File: config.mk
export PLATFORM = asap7
export DESIGN_NAME = ddr_scan_arbiter
export DESIGN_NICKNAME = d
export VERILOG_FILES = /design/src/rtl/ddr_scan_arbiter.sv
export SDC_FILE = /design/constraint.sdc
export NUM_CORES = 1
export LEC_CHECK = 0
export BUFFER_PORTS_ARGS = -buffer_cell BUFx4_ASAP7_75t_R
export CORE_AREA = 1 1 22 22.2
export CORNER = BC
export DETAILED_ROUTE_END_ITERATION = 10
export DIE_AREA = 0 0 23 23.2
export PLACE_DENSITY = 0.42
export SKIP_CTS_REPAIR_TIMING = 1
export SLEW_MARGIN = 20
export SYNTH_ARGS = -nofsm -noshare
export SYNTH_HDL_FRONTEND = slang
export SYNTH_SLANG_ARGS = --single-unit
File: constraint.sdc
# times in ps, capacitances in fF
create_clock -name clk_clk -period 310 [get_ports clk_clk]
set_input_delay 15.5 -clock clk_clk [delete_from_list [all_inputs] [get_ports clk_clk]]
set_output_delay 15.5 -clock clk_clk [all_outputs]
set_load 3 [all_outputs]
File: src/rtl/ddr_scan_arbiter.sv
// Two-master Avalon-MM arbiter: scanout reader (read priority, credit-limited)
// and pixel writer (bursts, anti-starvation) sharing one DDR3 slave port.
module ddr_scan_arbiter #(
   parameter int ADDR_W       = 29,
   parameter int DATA_W       = 128,
   parameter int BURST_W      = 7,
   parameter int MAX_PENDING  = 256,
   parameter int STARVE_LIMIT = 64
) (
   input  logic                clk_clk,
   input  logic                reset_reset_n,
   input  logic [ADDR_W-1:0]   m0_address,
   input  logic                m0_read,
   input  logic [BURST_W-1:0]  m0_burstcount,
   output logic                m0_waitrequest,
   output logic [DATA_W-1:0]   m0_readdata,
   output logic                m0_readdatavalid,
   input  logic [ADDR_W-1:0]   m1_address,
   input  logic                m1_write,
   input  logic [DATA_W-1:0]   m1_writedata,
   input  logic [DATA_W/8-1:0] m1_byteenable,
   input  logic [BURST_W-1:0]  m1_burstcount,
   output logic                m1_waitrequest,
   output logic [ADDR_W-1:0]   avm_address,
   output logic                avm_read,
   output logic                avm_write,
   output logic [DATA_W-1:0]   avm_writedata,
   output logic [DATA_W/8-1:0] avm_byteenable,
   output logic [BURST_W-1:0]  avm_burstcount,
   input  logic                avm_waitrequest,
   input  logic [DATA_W-1:0]   avm_readdata,
   input  logic                avm_readdatavalid,
   output logic                err_underflow
);

   localparam int PEND_W = $clog2(MAX_PENDING + 1);
   localparam int STRV_W = $clog2(STARVE_LIMIT + 1);

   typedef enum logic [1:0] {IDLE, GRANT_RD, GRANT_WR} state_t;

   state_t             state, state_nxt;
   logic [PEND_W-1:0]  pending, pending_nxt;
   logic [STRV_W-1:0]  starve, starve_nxt;
   logic [BURST_W-1:0] beats_left, beats_left_nxt;
   logic [31:0]        credit_sum;
   logic               credit_ok, starve_full;
   logic               rd_acc, wr_acc, underflow;
   logic [PEND_W-1:0]  add_v, sub_v;

   assign m0_readdata      = avm_readdata;
   assign m0_readdatavalid = avm_readdatavalid;

   assign credit_sum  = 32'(pending) + 32'(m0_burstcount);
   assign credit_ok   = credit_sum <= 32'(MAX_PENDING);
   assign starve_full = starve == STRV_W'(STARVE_LIMIT);

   assign rd_acc = (state == GRANT_RD) && m0_read && !avm_waitrequest;
   assign wr_acc = (state == GRANT_WR) && m1_write && !avm_waitrequest;

   always_comb begin
      state_nxt      = state;
      beats_left_nxt = beats_left;
      avm_address    = '0;
      avm_read       = 1'b0;
      avm_write      = 1'b0;
      avm_writedata  = '0;
      avm_byteenable = '0;
      avm_burstcount = '0;
      m0_waitrequest = 1'b1;
      m1_waitrequest = 1'b1;
      unique case (state)
         IDLE: begin
            if (starve_full && m1_write)
               state_nxt = GRANT_WR;
            else if (m0_read && credit_ok)
               state_nxt = GRANT_RD;
            else if (m1_write)
               state_nxt = GRANT_WR;
         end
         GRANT_RD: begin
            avm_address    = m0_address;
            avm_read       = m0_read;
            avm_burstcount = m0_burstcount;
            m0_waitrequest = avm_waitrequest;
            if (rd_acc)
               state_nxt = IDLE;
         end
         GRANT_WR: begin
            avm_address    = m1_address;
            avm_write      = m1_write;
            avm_writedata  = m1_writedata;
            avm_byteenable = m1_byteenable;
            avm_burstcount = m1_burstcount;
            m1_waitrequest = avm_waitrequest;
            // beats_left==0 inside the grant means the first beat is still due
            if (wr_acc) begin
               if (beats_left == '0) begin
                  if (m1_burstcount <= BURST_W'(1))
                     state_nxt = IDLE;
                  else
                     beats_left_nxt = m1_burstcount - BURST_W'(1);
               end else begin
                  beats_left_nxt = beats_left - BURST_W'(1);
                  if (beats_left == BURST_W'(1))
                     state_nxt = IDLE;
               end
            end
         end
         default: state_nxt = IDLE;
      endcase
   end

   // a beat arriving with the accepting command is charged to that command
   always_comb begin
      underflow = avm_readdatavalid && (pending == '0) && !rd_acc;
      add_v     = rd_acc ? PEND_W'(m0_burstcount) : '0;
      sub_v     = (avm_readdatavalid && !underflow) ? PEND_W'(1) : '0;
      pending_nxt = pending + add_v - sub_v;
   end

   always_comb begin
      starve_nxt = starve;
      if (state != GRANT_WR && state_nxt == GRANT_WR)
         starve_nxt = '0;
      else if (m1_write && state != GRANT_WR && !starve_full)
         starve_nxt = starve + STRV_W'(1);
   end

   always_ff @(posedge clk_clk or negedge reset_reset_n) begin
      if (!reset_reset_n) begin
         state         <= IDLE;
         pending       <= '0;
         starve        <= '0;
         beats_left    <= '0;
         err_underflow <= 1'b0;
      end else begin
         state      <= state_nxt;
         pending    <= pending_nxt;
         starve     <= starve_nxt;
         beats_left <= beats_left_nxt;
         if (underflow)
            err_underflow <= 1'b1;
      end
   end

endmodule

== Word-level counts from Yosys, hierarchy flattened ==
Cells that the tools add are included.

* Flip-flop bits (word level): 26
* Bits of input ports: 350
* Output and inout port bits: 314
* Word-level logic and storage cells: 64

* Add/sub/neg operators: 6
* Order comparisons: 2
* Equal/unequal tests: 7
* Multiplexer cells: 23
* Reductions and logical operators: 21

{| class="wikitable"
|+ Operator list
! cell !! number
|-
| two-way mux 128 bit || 1
|-
| one-hot mux 29 bit (2 select lines) || 1
|-
| two-way mux 7 bit || 5
|-
| two-way mux 16 bit || 1
|-
| two-way mux 2 bit || 8
|-
| one-hot mux 7 bit (2 select lines) || 1
|-
| subtractor 7 x 1 -> 7 bit (second input constant) || 2
|-
| logical AND 1 bit || 12
|-
| adder 9 x 7 -> 10 bit || 1
|-
| <= comparator 10 x 9 -> 1 bit (second input constant) || 1
|-
| adder 9 x 7 -> 9 bit || 1
|-
| logical NOT 9 bit || 1
|-
| subtractor 9 x 1 -> 9 bit || 1
|-
| adder 7 x 1 -> 7 bit (second input constant) || 1
|-
| == test 7 x 1 -> 1 bit (second input constant) || 1
|-
| == test 7 bit (second input constant) || 1
|-
| <= comparator 7 x 1 -> 1 bit (second input constant) || 1
|-
| logical NOT 7 bit || 1
|-
| one-hot mux 2 bit (3 select lines) || 1
|-
| two-way mux 1 bit || 5
|-
| == test 2 bit (second input constant) || 2
|-
| logical NOT 1 bit || 4
|-
| != test 2 bit (second input constant) || 2
|-
| AND reduction 3 bit || 1
|-
| 3 further kinds || 3
|}

== Longest topological paths before layout ==
Gate-level depths: netlist (run 1).

* Depth in word-level cells: 9
* Gate-level depth with buffers: 16
* Mapped depth without buffers: 15

== Worst setup path after synthesis (run 1) ==
Ideal clock, no wire load.

* Path kind: reg2reg
* Start: reg state[1]
* End: reg pending[7]
* Setup time: 15.0 ps
* Data arrival time: 339.5 ps
* Data required time: 295.0 ps
* Setup slack: -44.5 ps
* Cell stages (with the launch flop): 17
* Path buffers: 1
* Clock period less this slack: 354.5 ps
* Cells stage by stage: DFFASRHQNx1 > BUFx6f > INVx5 > OR4x1 > AND4x1 > AOI21x1 > NAND2x1 > AND2x2 > NOR2x1 > FAx1 > INVx1 > FAx1 > OR4x1 > AO32x1 > OA211x2 > OA22x2 > XNOR2x1

* Word-level cells in the longest chain between the ends: 9
* Elaborated cells on any way between the ends: 11
* Classes of those cells: 2 x add/sub; 1 x eq/ne; 2 x mux; 6 x reduce/logical

{| class="wikitable"
|+ RTL lines
! what !! line !! RTL
|-
| start: declaration || 41 || <nowiki>state_t state, state_nxt;</nowiki>
|-
| start signal: assignment || 137 || <nowiki>state <= state_nxt;</nowiki>
|-
| == test 2 x 1 -> 1 bit (*) || 57 || <nowiki>assign rd_acc = (state == GRANT_RD) && m0_read && !avm_waitrequest;</nowiki>
|-
| logical AND 1 bit (*) (2 in series) || 57 ||
|-
| parallel branches: the longest is 5 deep, another holds adder 9 x 7 -> 9 bit || - ||
|-
| subtractor 9 x 1 -> 9 bit (*) || 118 || <nowiki>pending_nxt = pending + add_v - sub_v;</nowiki>
|-
| named net pending_nxt[7] || 42 || <nowiki>logic [PEND_W-1:0] pending, pending_nxt;</nowiki>
|-
| end signal: assignment || 138 || <nowiki>pending <= pending_nxt;</nowiki>
|-
| end: declaration || 42 ||
|}

Mark *: on every way through the listed nets, which the timed path passes.
A chain may end at the register's enable or synchronous reset.

== Worst setup path in the final report (run 1) ==
* Start: reg state[1]
* End: reg pending[8]

The elaborated chain is that of the path after synthesis.

==> results.json, run 1 <==
{
  "status": "finished with violations",
  "violations": "setup timing",
  "grt_pass1_wl_um": 4410,
  "vias_per_cell": 6.53,
  "antenna_left": 0,
  "grt_max_degree": 147,
  "dr.first_iter.drc_count": 190,
  "synth_seq_cells": 26,
  "drt_wl_total_um": 3210,
  "m4_length_um": 349,
  "ys_warn_count": 1,
  "cap_violations": 0,
  "synthDominantCellAreaShare_pct": 22.1,
  "rsz0062_at_grt": "yes",
  "drt-m2-wl_um": 1060,
  "place_area_um2": 102,
  "place_hpwl_um": 2750,
  "final.period_utilization_pct": 106,
  "cp_slowest_cell": "DFFASRHQNx1",
  "num_vias": 7056,
  "remaining_drc_errors": 0,
  "path_class": "flip-flop to flip-flop",
  "worst_pin_slew_ps": 159,
  "startpoint_type": "flip-flop",
  "die-area_um2": 534,
  "die_y_um": 23.2,
  "cts_tree": "built",
  "numCtsBuffers": 3,
  "required_ps": 341,
  "drv_slew": 0,
  "clkSlewWorstSetupHoldPaths_ps": 24,
  "path_cells": "INVx5, OR4x1, AND4x1, AOI21x1, NAND2x1, AND2x2, NOR2x1, FAx1, MAJx2, AO32x1, OAI22x1, AO31x2, OAI21x1, OA211x2, XOR2x2",
  "rows": 78,
  "grt_use_total_pct": 6.72,
  "worstSetupEndpointType": "flip-flop",
  "fillers": 2002,
  "hold_class": "input port to flip-flop",
  "clock.fmax_mhz": 3050,
  "grt_pass1_vias": 6984,
  "syn_area_per_cell_um2": 0.104,
  "ir_worst_vdd_uv": 4390,
  "synthesis.area_um2": 64.7,
  "final_net_count": 1278,
  "synthCells": 623,
  "layout_setup_ws_ps": -17.8,
  "place_ws_ps": -17.7,
  "drive_above_1_share_pct": 57.5,
  "pwr_density_cell_mw_per_mm2": 17900,
  "yosysTopAreaCell": "AND3x1",
  "hold_violations": 0,
  "portBuffers": 407,
  "critPathMaxStageDelay_ps": 55,
  "ys_seq_area_share_pct": 15.2,
  "wl_m3_um": 1100,
  "grt.overflow.total": 0,
  "timing.critical_path.arrival_ps": 359,
  "async_reset_ff_share_pct": 100,
  "synth_ff_type": "DFFASRHQNx1",
  "clock_path_buffers": 2,
  "yosysMostFrequentCell": "BUFx2",
  "area_growth_pct": 60.4,
  "cts-root-buf": "BUFx4",
  "skew_ps": 3.64,
  "finalSetupViolCount": 23,
  "place_congestion": 0.541,
  "synthTopCellsByCount": "BUFx2, AND3x1, AO22x1",
  "coreArea_um2": 441,
  "drt_pass1_iterations": 4,
  "cts.sinks": 26,
  "num_antenna_cells": 0,
  "yosys.cell_types.count": 39,
  "die_x_um": 23,
  "stdcell_area_um2": 104,
  "p_leak_nw": 73.1,
  "slew_headroom_pct": 50.3,
  "wl_per_cell_um": 2.96,
  "h-tree-depth": 1,
  "initial_utilization_pct": 14.7,
  "synth_area_leaders": "AND3x1, BUFx2, DFFASRHQNx1, AO22x1, XNOR2x2",
  "critPathMaxFanout": 3,
  "insertion_delay_ps": 43,
  "final.min_clock_period_ps": 328,
  "ios": 664
}
-- area by class of cell --
class / instances / area [µm²] / share of cell area, %
Sequential cell: 26 / 9.86 / 9.50
Clock inverter: 1 / 0.0729 / 0.0703
Tap cell: 156 / 4.55 / 4.39
Tie cell: 26 / 1.14 / 1.10
Clock buffer: 3 / 0.306 / 0.295
Multi-Input combinational cell: 386 / 40.3 / 38.9
Inverter: 34 / 1.57 / 1.52
Timing Repair Buffer: 449 / 45.9 / 44.3
-- cells by family (layout without fill, tap and decap cells) --
| group | after synthesis | count (layout) | share of synthesized area (%) |
|---|---|---|---|
| and+or+nand+nor | 259 | 259 | 36.1 |
| buffers and inverters | 210 | 487 | 22.4 |
| AOI/OAI and AO/OA | 93 | 93 | 17.8 |
| xor gates and xnor gates | 27 | 27 | 6.74 |
| DFF | 26 | 26 | 15.2 |
| adders and majority gates | 7 | 7 | 1.65 |
| other | 1 | 26 | 0.0676 |
-- stage by stage --
stage | total power [mW] | hold slack, ps | util [%] | setup TNS [ps] | instances
after detailed placement | 1.79 | 23.2 | 23.1 | -33.2 | 1069
after global routing | 1.93 | 3.71 | 23.5 | -72.1 | 1081
after CTS | 1.85 | -23.6 | 23.2 | -439 | 1073
after global placement | 1.79 | 23.2 | 23.1 | -31.3 | 1069
after floorplan | 1.33 | -1.40 | - | -88.7 | 648
final | 1.85 | 3.36 | 23.5 | -122 | 1081
-- path summary, 6_finish.rpt --
path / startpoint / slack (ps) / to / cells after the start
setup / recovery: state[1]$_DFF_PN0_ / -18 / pending[8]$_DFF_PN0_ / 15
hold / removal: m1_burstcount[5] / 3 / beats_left[5]$_DFFE_PN0P_ / 4
setup reg to reg: state[1]$_DFF_PN0_ / -18 / pending[8]$_DFF_PN0_ / 15
hold reg to reg: err_underflow$_DFFE_PN0P_ / 48 / err_underflow$_DFFE_PN0P_ / 2
max in group asynchronous: reset_reset_n / 276 / pending[6]$_DFF_PN0_ / 3
min in group asynchronous: reset_reset_n / 3 / beats_left[6]$_DFFE_PN0P_ / 3
-- state kept, by name, indices dropped and copies added, names as in the netlist --
register	count
state	2
beats_left	7
starve	7
err_underflow	1
pending	9
-- report_power, final --
part / leakage, nW / internal, mW / switching [mW] / total (mW)
clock: 0.277 / 0.0253 / 0.0424 / 0.0676
sequential: 3.11 / 0.215 / 0.0534 / 0.268
combinational: 69.7 / 0.864 / 0.654 / 1.52
-- layer usage --
layer	share of wire (%)	global-route usage (%)
M7	0	0
M6	2.1	1.57
M4	11	3.16
M3	34	9.83
M5	19	7.24
M2	33	13.0
-- critical path: cells and delay by family, from the launching register on --
kind	cells	cell delay [ps]
xor gates and xnor gates	1	24
and+or+nand+nor	5	80
AOI/OAI and AO/OA	6	106
DFF	1	55
buffers and inverters	1	6
adders and majority gates	2	45
-- cell usage in the layout (no fill, tap or decap), types with 2 or more instances in the layout --
| cell type | Yosys | final |
|---|---|---|
| NOR2x1 | 12 | 12 |
| AND5x1 | 7 | 7 |
| XOR2x2 | 6 | 6 |
| AND2x2 | 18 | 17 |
| BUFx3 | 2 | 33 |
| NAND2x1 | 18 | 18 |
| OA22x2 | 2 | 2 |
| AO31x2 | 3 | 3 |
| AO22x1 | 40 | 40 |
| OR2x2 | 10 | 10 |
| FAx1 | 2 | 2 |
| AOI21x1 | 5 | 5 |
| OA21x2 | 6 | 6 |
| INVx2 | 2 | 2 |
| INVx1 | 31 | 31 |
| OAI21x1 | 9 | 9 |
| DFFASRHQNx1 | 26 | 26 |
| XNOR2x1 | 2 | 2 |
| AND4x1 | 11 | 11 |
| OR3x1 | 11 | 11 |
| AOI22x1 | 2 | 2 |
| BUFx6f | 1 | 3 |
| AND3x1 | 163 | 163 |
| BUFx4 | 0 | 410 |
| TIEHIx1 | 1 | 26 |
| BUFx2 | 173 | 3 |
| OA211x2 | 6 | 6 |
| AO21x1 | 14 | 14 |
| AO32x1 | 3 | 3 |
| XNOR2x2 | 19 | 19 |
| MAJx2 | 5 | 5 |
| OR4x1 | 5 | 5 |
| BUFx16f | 0 | 2 |
Note: power is estimated with default switching activity, not from simulation.
==> run 2, diff against run 1 <==
- PLACE_DENSITY: 0.42 -> 0.43
==> run 2 against run 1 <==
Net effect: the flow still finishes with violations (setup timing); total power shrank 0.26%; clock power shrank 1%; flip-flop and latch count unchanged; first-iteration DRC count decreased by 5.3%; critical endpoint unchanged; sequential share of layout area rose by 0.059 points; global-route usage down 0.22 points; largest power group unchanged; fmax down 0.48%.
==> results.json, run 2 (synthesis results as in run 1) <==
{
  "status": "finished with violations",
  "violations": "setup timing",
  "drt-m2-wl_um": 1030,
  "insertion_delay_ps": 43,
  "largest_register_ffs": 9,
  "clock.fmax_mhz": 3040,
  "die_x_um": 23,
  "top_regs": "pending (9), beats_left (7), starve (7)",
  "vias_per_cell": 6.52,
  "num_vias": 7024,
  "grt_max_degree": 124,
  "ff2ff_path_depth": 15,
  "place_hpwl_um": 2710,
  "remaining_drc_errors": 0,
  "dr.first_iter.drc_count": 180,
  "wl_m3_um": 1070,
  "min_path_cells": 4,
  "finalSetupViolCount": 2,
  "worst_pin_slew_ps": 201,
  "die-area_um2": 534,
  "layout_setup_ws_ps": -19.4,
  "wl_per_cell_um": 2.90,
  "fillers": 2008,
  "worstSetupEndpointType": "flip-flop",
  "ios": 664,
  "required_ps": 340,
  "r2r-start": "state[1]$_DFF_PN0_",
  "grt_pass1_vias": 6839,
  "dp_cells": 1069,
  "timing.critical_path.arrival_ps": 360,
  "critPathMaxFanout": 3,
  "p_leak_nw": 71.5,
  "m4_length_um": 366,
  "die_y_um": 23.2,
  "final_cell_mix": "BUFx4, AND3x1, AO22x1",
  "portBuffers": 407,
  "startpoint_type": "flip-flop",
  "drt_pass1_iterations": 3,
  "antenna_left": 0,
  "area_growth_pct": 59.4,
  "hold_violations": 0,
  "h-tree-depth": 1,
  "final_net_count": 1275,
  "drt_wl_total_um": 3130,
  "hold_class": "input port to flip-flop",
  "clock_path_buffers": 2,
  "grt_pass1_wl_um": 4290,
  "place_congestion": 0.551,
  "coreArea_um2": 441,
  "fin_cells": 1078,
  "hold_slack_ps": 4.31,
  "cts.sinks": 26,
  "ir_worst_vdd_uv": 3310,
  "cts_tree": "built",
  "num_antenna_cells": 0,
  "grt.overflow.total": 0,
  "path_class": "flip-flop to flip-flop",
  "cap_violations": 0,
  "initial_utilization_pct": 14.7,
  "drv_slew": 0,
  "final.min_clock_period_ps": 329,
  "startpoint": "state[1]$_DFF_PN0_",
  "min_from": "m1_burstcount[5]",
  "drive_above_1_share_pct": 57.4,
  "numCtsBuffers": 3,
  "rows": 78,
  "skew_ps": 4.13,
  "grt_use_total_pct": 6.51,
  "final.period_utilization_pct": 106,
  "rsz0062_at_grt": "yes",
  "clkSlewWorstSetupHoldPaths_ps": 23,
  "registers.top_by_ff_count": "pending",
  "cts-root-buf": "BUFx4",
  "pwr_density_cell_mw_per_mm2": 17900,
  "slew_headroom_pct": 37.3,
  "layout_commonest_cell": "BUFx4"
}
run 2: cell count changes in the layout (fill, tap and decap cells not counted):
cell	change
AND2x6	+1
BUFx6f	-3
BUFx12f	+1
BUFx16f	-2
run 2: worst max-delay path, cell delays in order (launching register included):
cell	delay (ps)
DFFASRHQNx1	55
INVx5	6
OR4x1	26
AND4x1	18
AOI21x1	11
NAND2x1	9
AND2x2	18
NOR2x1	11
FAx1	21
MAJx2	25
AO32x1	23
OAI22x1	14
AO31x2	21
OAI21x1	8
OA211x2	28
XOR2x2	24
run 2: final cells by class:
type	count	area (µm²)	area share [%]
multi-input combinational	387	40.5	39.3
sequential	26	9.86	9.56
tap	156	4.55	4.41
clock buffer	3	0.306	0.297
clock inverter	1	0.0729	0.0707
inverter	34	1.57	1.53
tie	26	1.14	1.10
timing repair buffer	445	45.1	43.7
run 2: path summary, 6_finish.rpt:
path,slack (ps),to
max,-19,pending[8]$_DFF_PN0_
min,4,beats_left[5]$_DFFE_PN0P_
max reg2reg,-19,pending[8]$_DFF_PN0_
min reg2reg,47,err_underflow$_DFFE_PN0P_
max in group asynchronous,277,pending[8]$_DFF_PN0_
min in group asynchronous,8,beats_left[6]$_DFFE_PN0P_
run 2: power by group:
| group | leakage, nW | switching (mW) | total, mW | internal, mW |
|---|---|---|---|---|
| clock network | 0.277 | 0.0415 | 0.0667 | 0.0252 |
| logic | 68.1 | 0.648 | 1.51 | 0.865 |
| registers | 3.11 | 0.0536 | 0.269 | 0.215 |
| total | 71.5 | 0.743 | 1.85 | 1.11 |
run 2: per-layer routing:
layer	share of wire, %	global-route usage, %	up-vias
M1	-	-	2619
M2	33	12.4	3378
M3	34	9.66	519
M4	12	3.25	408
M5	19	6.88	98
M6	2.1	1.49	2
M7	0	0	-
run 2: stage by stage:
step	utilization (%)	setup slack [ps]	instance area (µm²)	power [mW]	setup TNS (ps)
3_3_place_gp	23.1	-16.4	102	1.79	-28.7
3_5_place_dp	23.1	-18.6	102	1.79	-34.2
5_1_grt	23.4	-30.8	103	1.92	-67.1
2_1_floorplan	-	-38.8	65.8	1.33	-88.7
4_1_cts	23.2	-25.4	102	1.85	-774
6_report	23.4	-19.4	103	1.85	-36.4
==> run 3, diff against run 2 <==
- ABC_CLOCK_PERIOD_IN_PS: default -> 310
- CAP_MARGIN: default -> 20
- CELL_PAD_IN_SITES_DETAIL_PLACEMENT: default -> 1
- CELL_PAD_IN_SITES_GLOBAL_PLACEMENT: default -> 1
- PLACE_DENSITY: 0.43 -> 0.61
==> run 3 against run 2 <==
Net effect: the flow still finishes with violations (setup timing); critical path depth is 1 lower; routed wire length increased by 1.0%; combinational power hardly changed; fmax decreased by 0.54%; clock power up 0.6%.
==> results.json, run 3 (synthesis results as in run 1) <==
{
  "slew_headroom_pct": 40.6,
  "rows": 78,
  "clock_path_buffers": 2,
  "path_class": "flip-flop to flip-flop",
  "registers.top_by_ff_count": "pending",
  "rsz0062_at_grt": "yes",
  "final_net_count": 1276,
  "drt_pass1_iterations": 4,
  "violations": "setup timing",
  "r2r-start": "state[1]$_DFF_PN0_",
  "stdcell_area_um2": 103,
  "grt.overflow.total": 0,
  "drive_above_1_share_pct": 57.4,
  "area_growth_pct": 59.1,
  "clock.fmax_mhz": 3020,
  "grt_pass1_wl_um": 4350,
  "final.period_utilization_pct": 107,
  "fin_setup_tns_ps": -43.4,
  "startpoint_type": "flip-flop",
  "startpoint": "state[1]$_DFF_PN0_",
  "required_ps": 341,
  "fillers": 2312,
  "num_antenna_cells": 0,
  "initial_utilization_pct": 14.7,
  "num_vias": 7183,
  "cp_slowest_cell": "DFFASRHQNx1",
  "antenna_left": 0,
  "hold_class": "input port to flip-flop",
  "place_congestion": 0.572,
  "insertion_delay_ps": 43,
  "finalSetupViolCount": 5,
  "largest_register_ffs": 9,
  "drt-m2-wl_um": 1000,
  "drv_slew": 0,
  "final_cell_mix": "BUFx4, AND3x1, AO22x1",
  "grt_max_degree": 82,
  "die_y_um": 23.2,
  "finalPower_mw": 1.84,
  "path_cells": "INVx5, OR4x1, BUFx3, OR3x1, AND2x2, NOR2x1, FAx1, MAJx2, AO32x1, OAI22x1, AO31x2, OAI21x1, OA211x2, XOR2x2",
  "pwr_density_cell_mw_per_mm2": 17900,
  "wl_per_cell_um": 2.93,
  "drt_wl_total_um": 3160,
  "place_hpwl_um": 2750,
  "coreArea_um2": 441,
  "die_x_um": 23,
  "h-tree-depth": 1,
  "die-area_um2": 534,
  "fin_cells": 1079,
  "m4_length_um": 384,
  "ir_worst_vdd_uv": 3950,
  "status": "finished with violations",
  "skew_ps": 3.68,
  "cts.sinks": 26,
  "dp_cells": 1068,
  "cap_violations": 0,
  "timing.critical_path.arrival_ps": 362,
  "worstSetupEndpointType": "flip-flop",
  "worst_pin_slew_ps": 190,
  "portBuffers": 407,
  "grt_pass1_vias": 7055,
  "ff2ff_path_depth": 14,
  "layout_setup_ws_ps": -21.2,
  "cts_tree": "built",
  "hold_slack_ps": 3.72,
  "p_leak_nw": 70.9,
  "cts-root-buf": "BUFx4",
  "ios": 664,
  "place_area_um2": 102,
  "grt_use_total_pct": 6.61,
  "critPathMaxStageDelay_ps": 54,
  "rrSetupSlack_ps": -21,
  "wl_m3_um": 1200,
  "critPathMaxFanout": 5,
  "vias_per_cell": 6.66,
  "top_regs": "pending (9), beats_left (7), starve (7)",
  "final.min_clock_period_ps": 331,
  "clkSlewWorstSetupHoldPaths_ps": 24,
  "layout_commonest_cell": "BUFx4",
  "hold_violations": 0,
  "dr.first_iter.drc_count": 154,
  "r2r_end": "pending[8]$_DFF_PN0_",
  "crit_end": "pending[8]$_DFF_PN0_",
  "numCtsBuffers": 3,
  "remaining_drc_errors": 0
}
## run 3: cell count changes in the layout (fill, tap and decap cells not counted)
cell / change
BUFx4: +1
BUFx8: -1
BUFx3: +1
AND2x4: -1
BUFx6f: +2
BUFx12f: -1
AND2x2: +1
AND2x6: -1
## run 3: critical path: cells and delay by family (launching register included)
family                   cells  cell delay (ps)
adder cells (fa/ha/maj)      2               45
AND/OR/NAND/NOR              4               74
buffers and inverters        2               24
flip-flops                   1               54
AO/OA/AOI/OAI                5               96
XOR/XNOR                     1               24
## run 3: metal layers
layer / vias up / global-route usage [%] / part of all wire, %
M1: 2619 / - / -
M2: 3521 / 12.3 / 32
M3: 538 / 10.9 / 38
M4: 401 / 3.48 / 12
M5: 100 / 5.73 / 16
M6: 4 / 1.28 / 1.7
M7: - / 0 / 0
## run 3: area by class of cell
| type | count | area (µm²) | area share, % |
|---|---|---|---|
| Clock buffer | 3 | 0.306 | 0.298 |
| Tap cell | 156 | 4.55 | 4.42 |
| Multi-Input combinational cell | 386 | 40.3 | 39.1 |
| Timing Repair Buffer | 447 | 45.1 | 43.9 |
| Clock inverter | 1 | 0.0729 | 0.0709 |
| Inverter | 34 | 1.57 | 1.53 |
| Tie cell | 26 | 1.14 | 1.11 |
| Sequential cell | 26 | 9.86 | 9.58 |
## run 3: worst min-delay path by stage
stage,start,end,slack [ps],cells after the start
after CTS,reset_reset_n,beats_left[5]$_DFFE_PN0P_,-22,1
after global placement,reset_reset_n,beats_left[5]$_DFFE_PN0P_,25,1
after detailed placement,reset_reset_n,beats_left[5]$_DFFE_PN0P_,25,1
after global routing,m1_burstcount[5],beats_left[5]$_DFFE_PN0P_,5,4
after floorplan,reset_reset_n,beats_left[0]$_DFFE_PN0P_,-1,0
final,m1_burstcount[5],beats_left[5]$_DFFE_PN0P_,4,4
## run 3: where the power goes
group | internal, mW | switching, mW
registers | 0.215 | 0.0531
logic | 0.857 | 0.649
clock network | 0.0252 | 0.0419
total | 1.10 | 0.744
## run 3: per-stage QoR
| step | setup slack (ps) | util (%) |
|---|---|---|
| after global placement | -17.9 | 23.1 |
| after CTS | -23.1 | 23.2 |
| after floorplan | -38.8 | - |
| after detailed placement | -21.0 | 23.1 |
| after global routing | -33.2 | 23.3 |
| final | -21.2 | 23.3 |
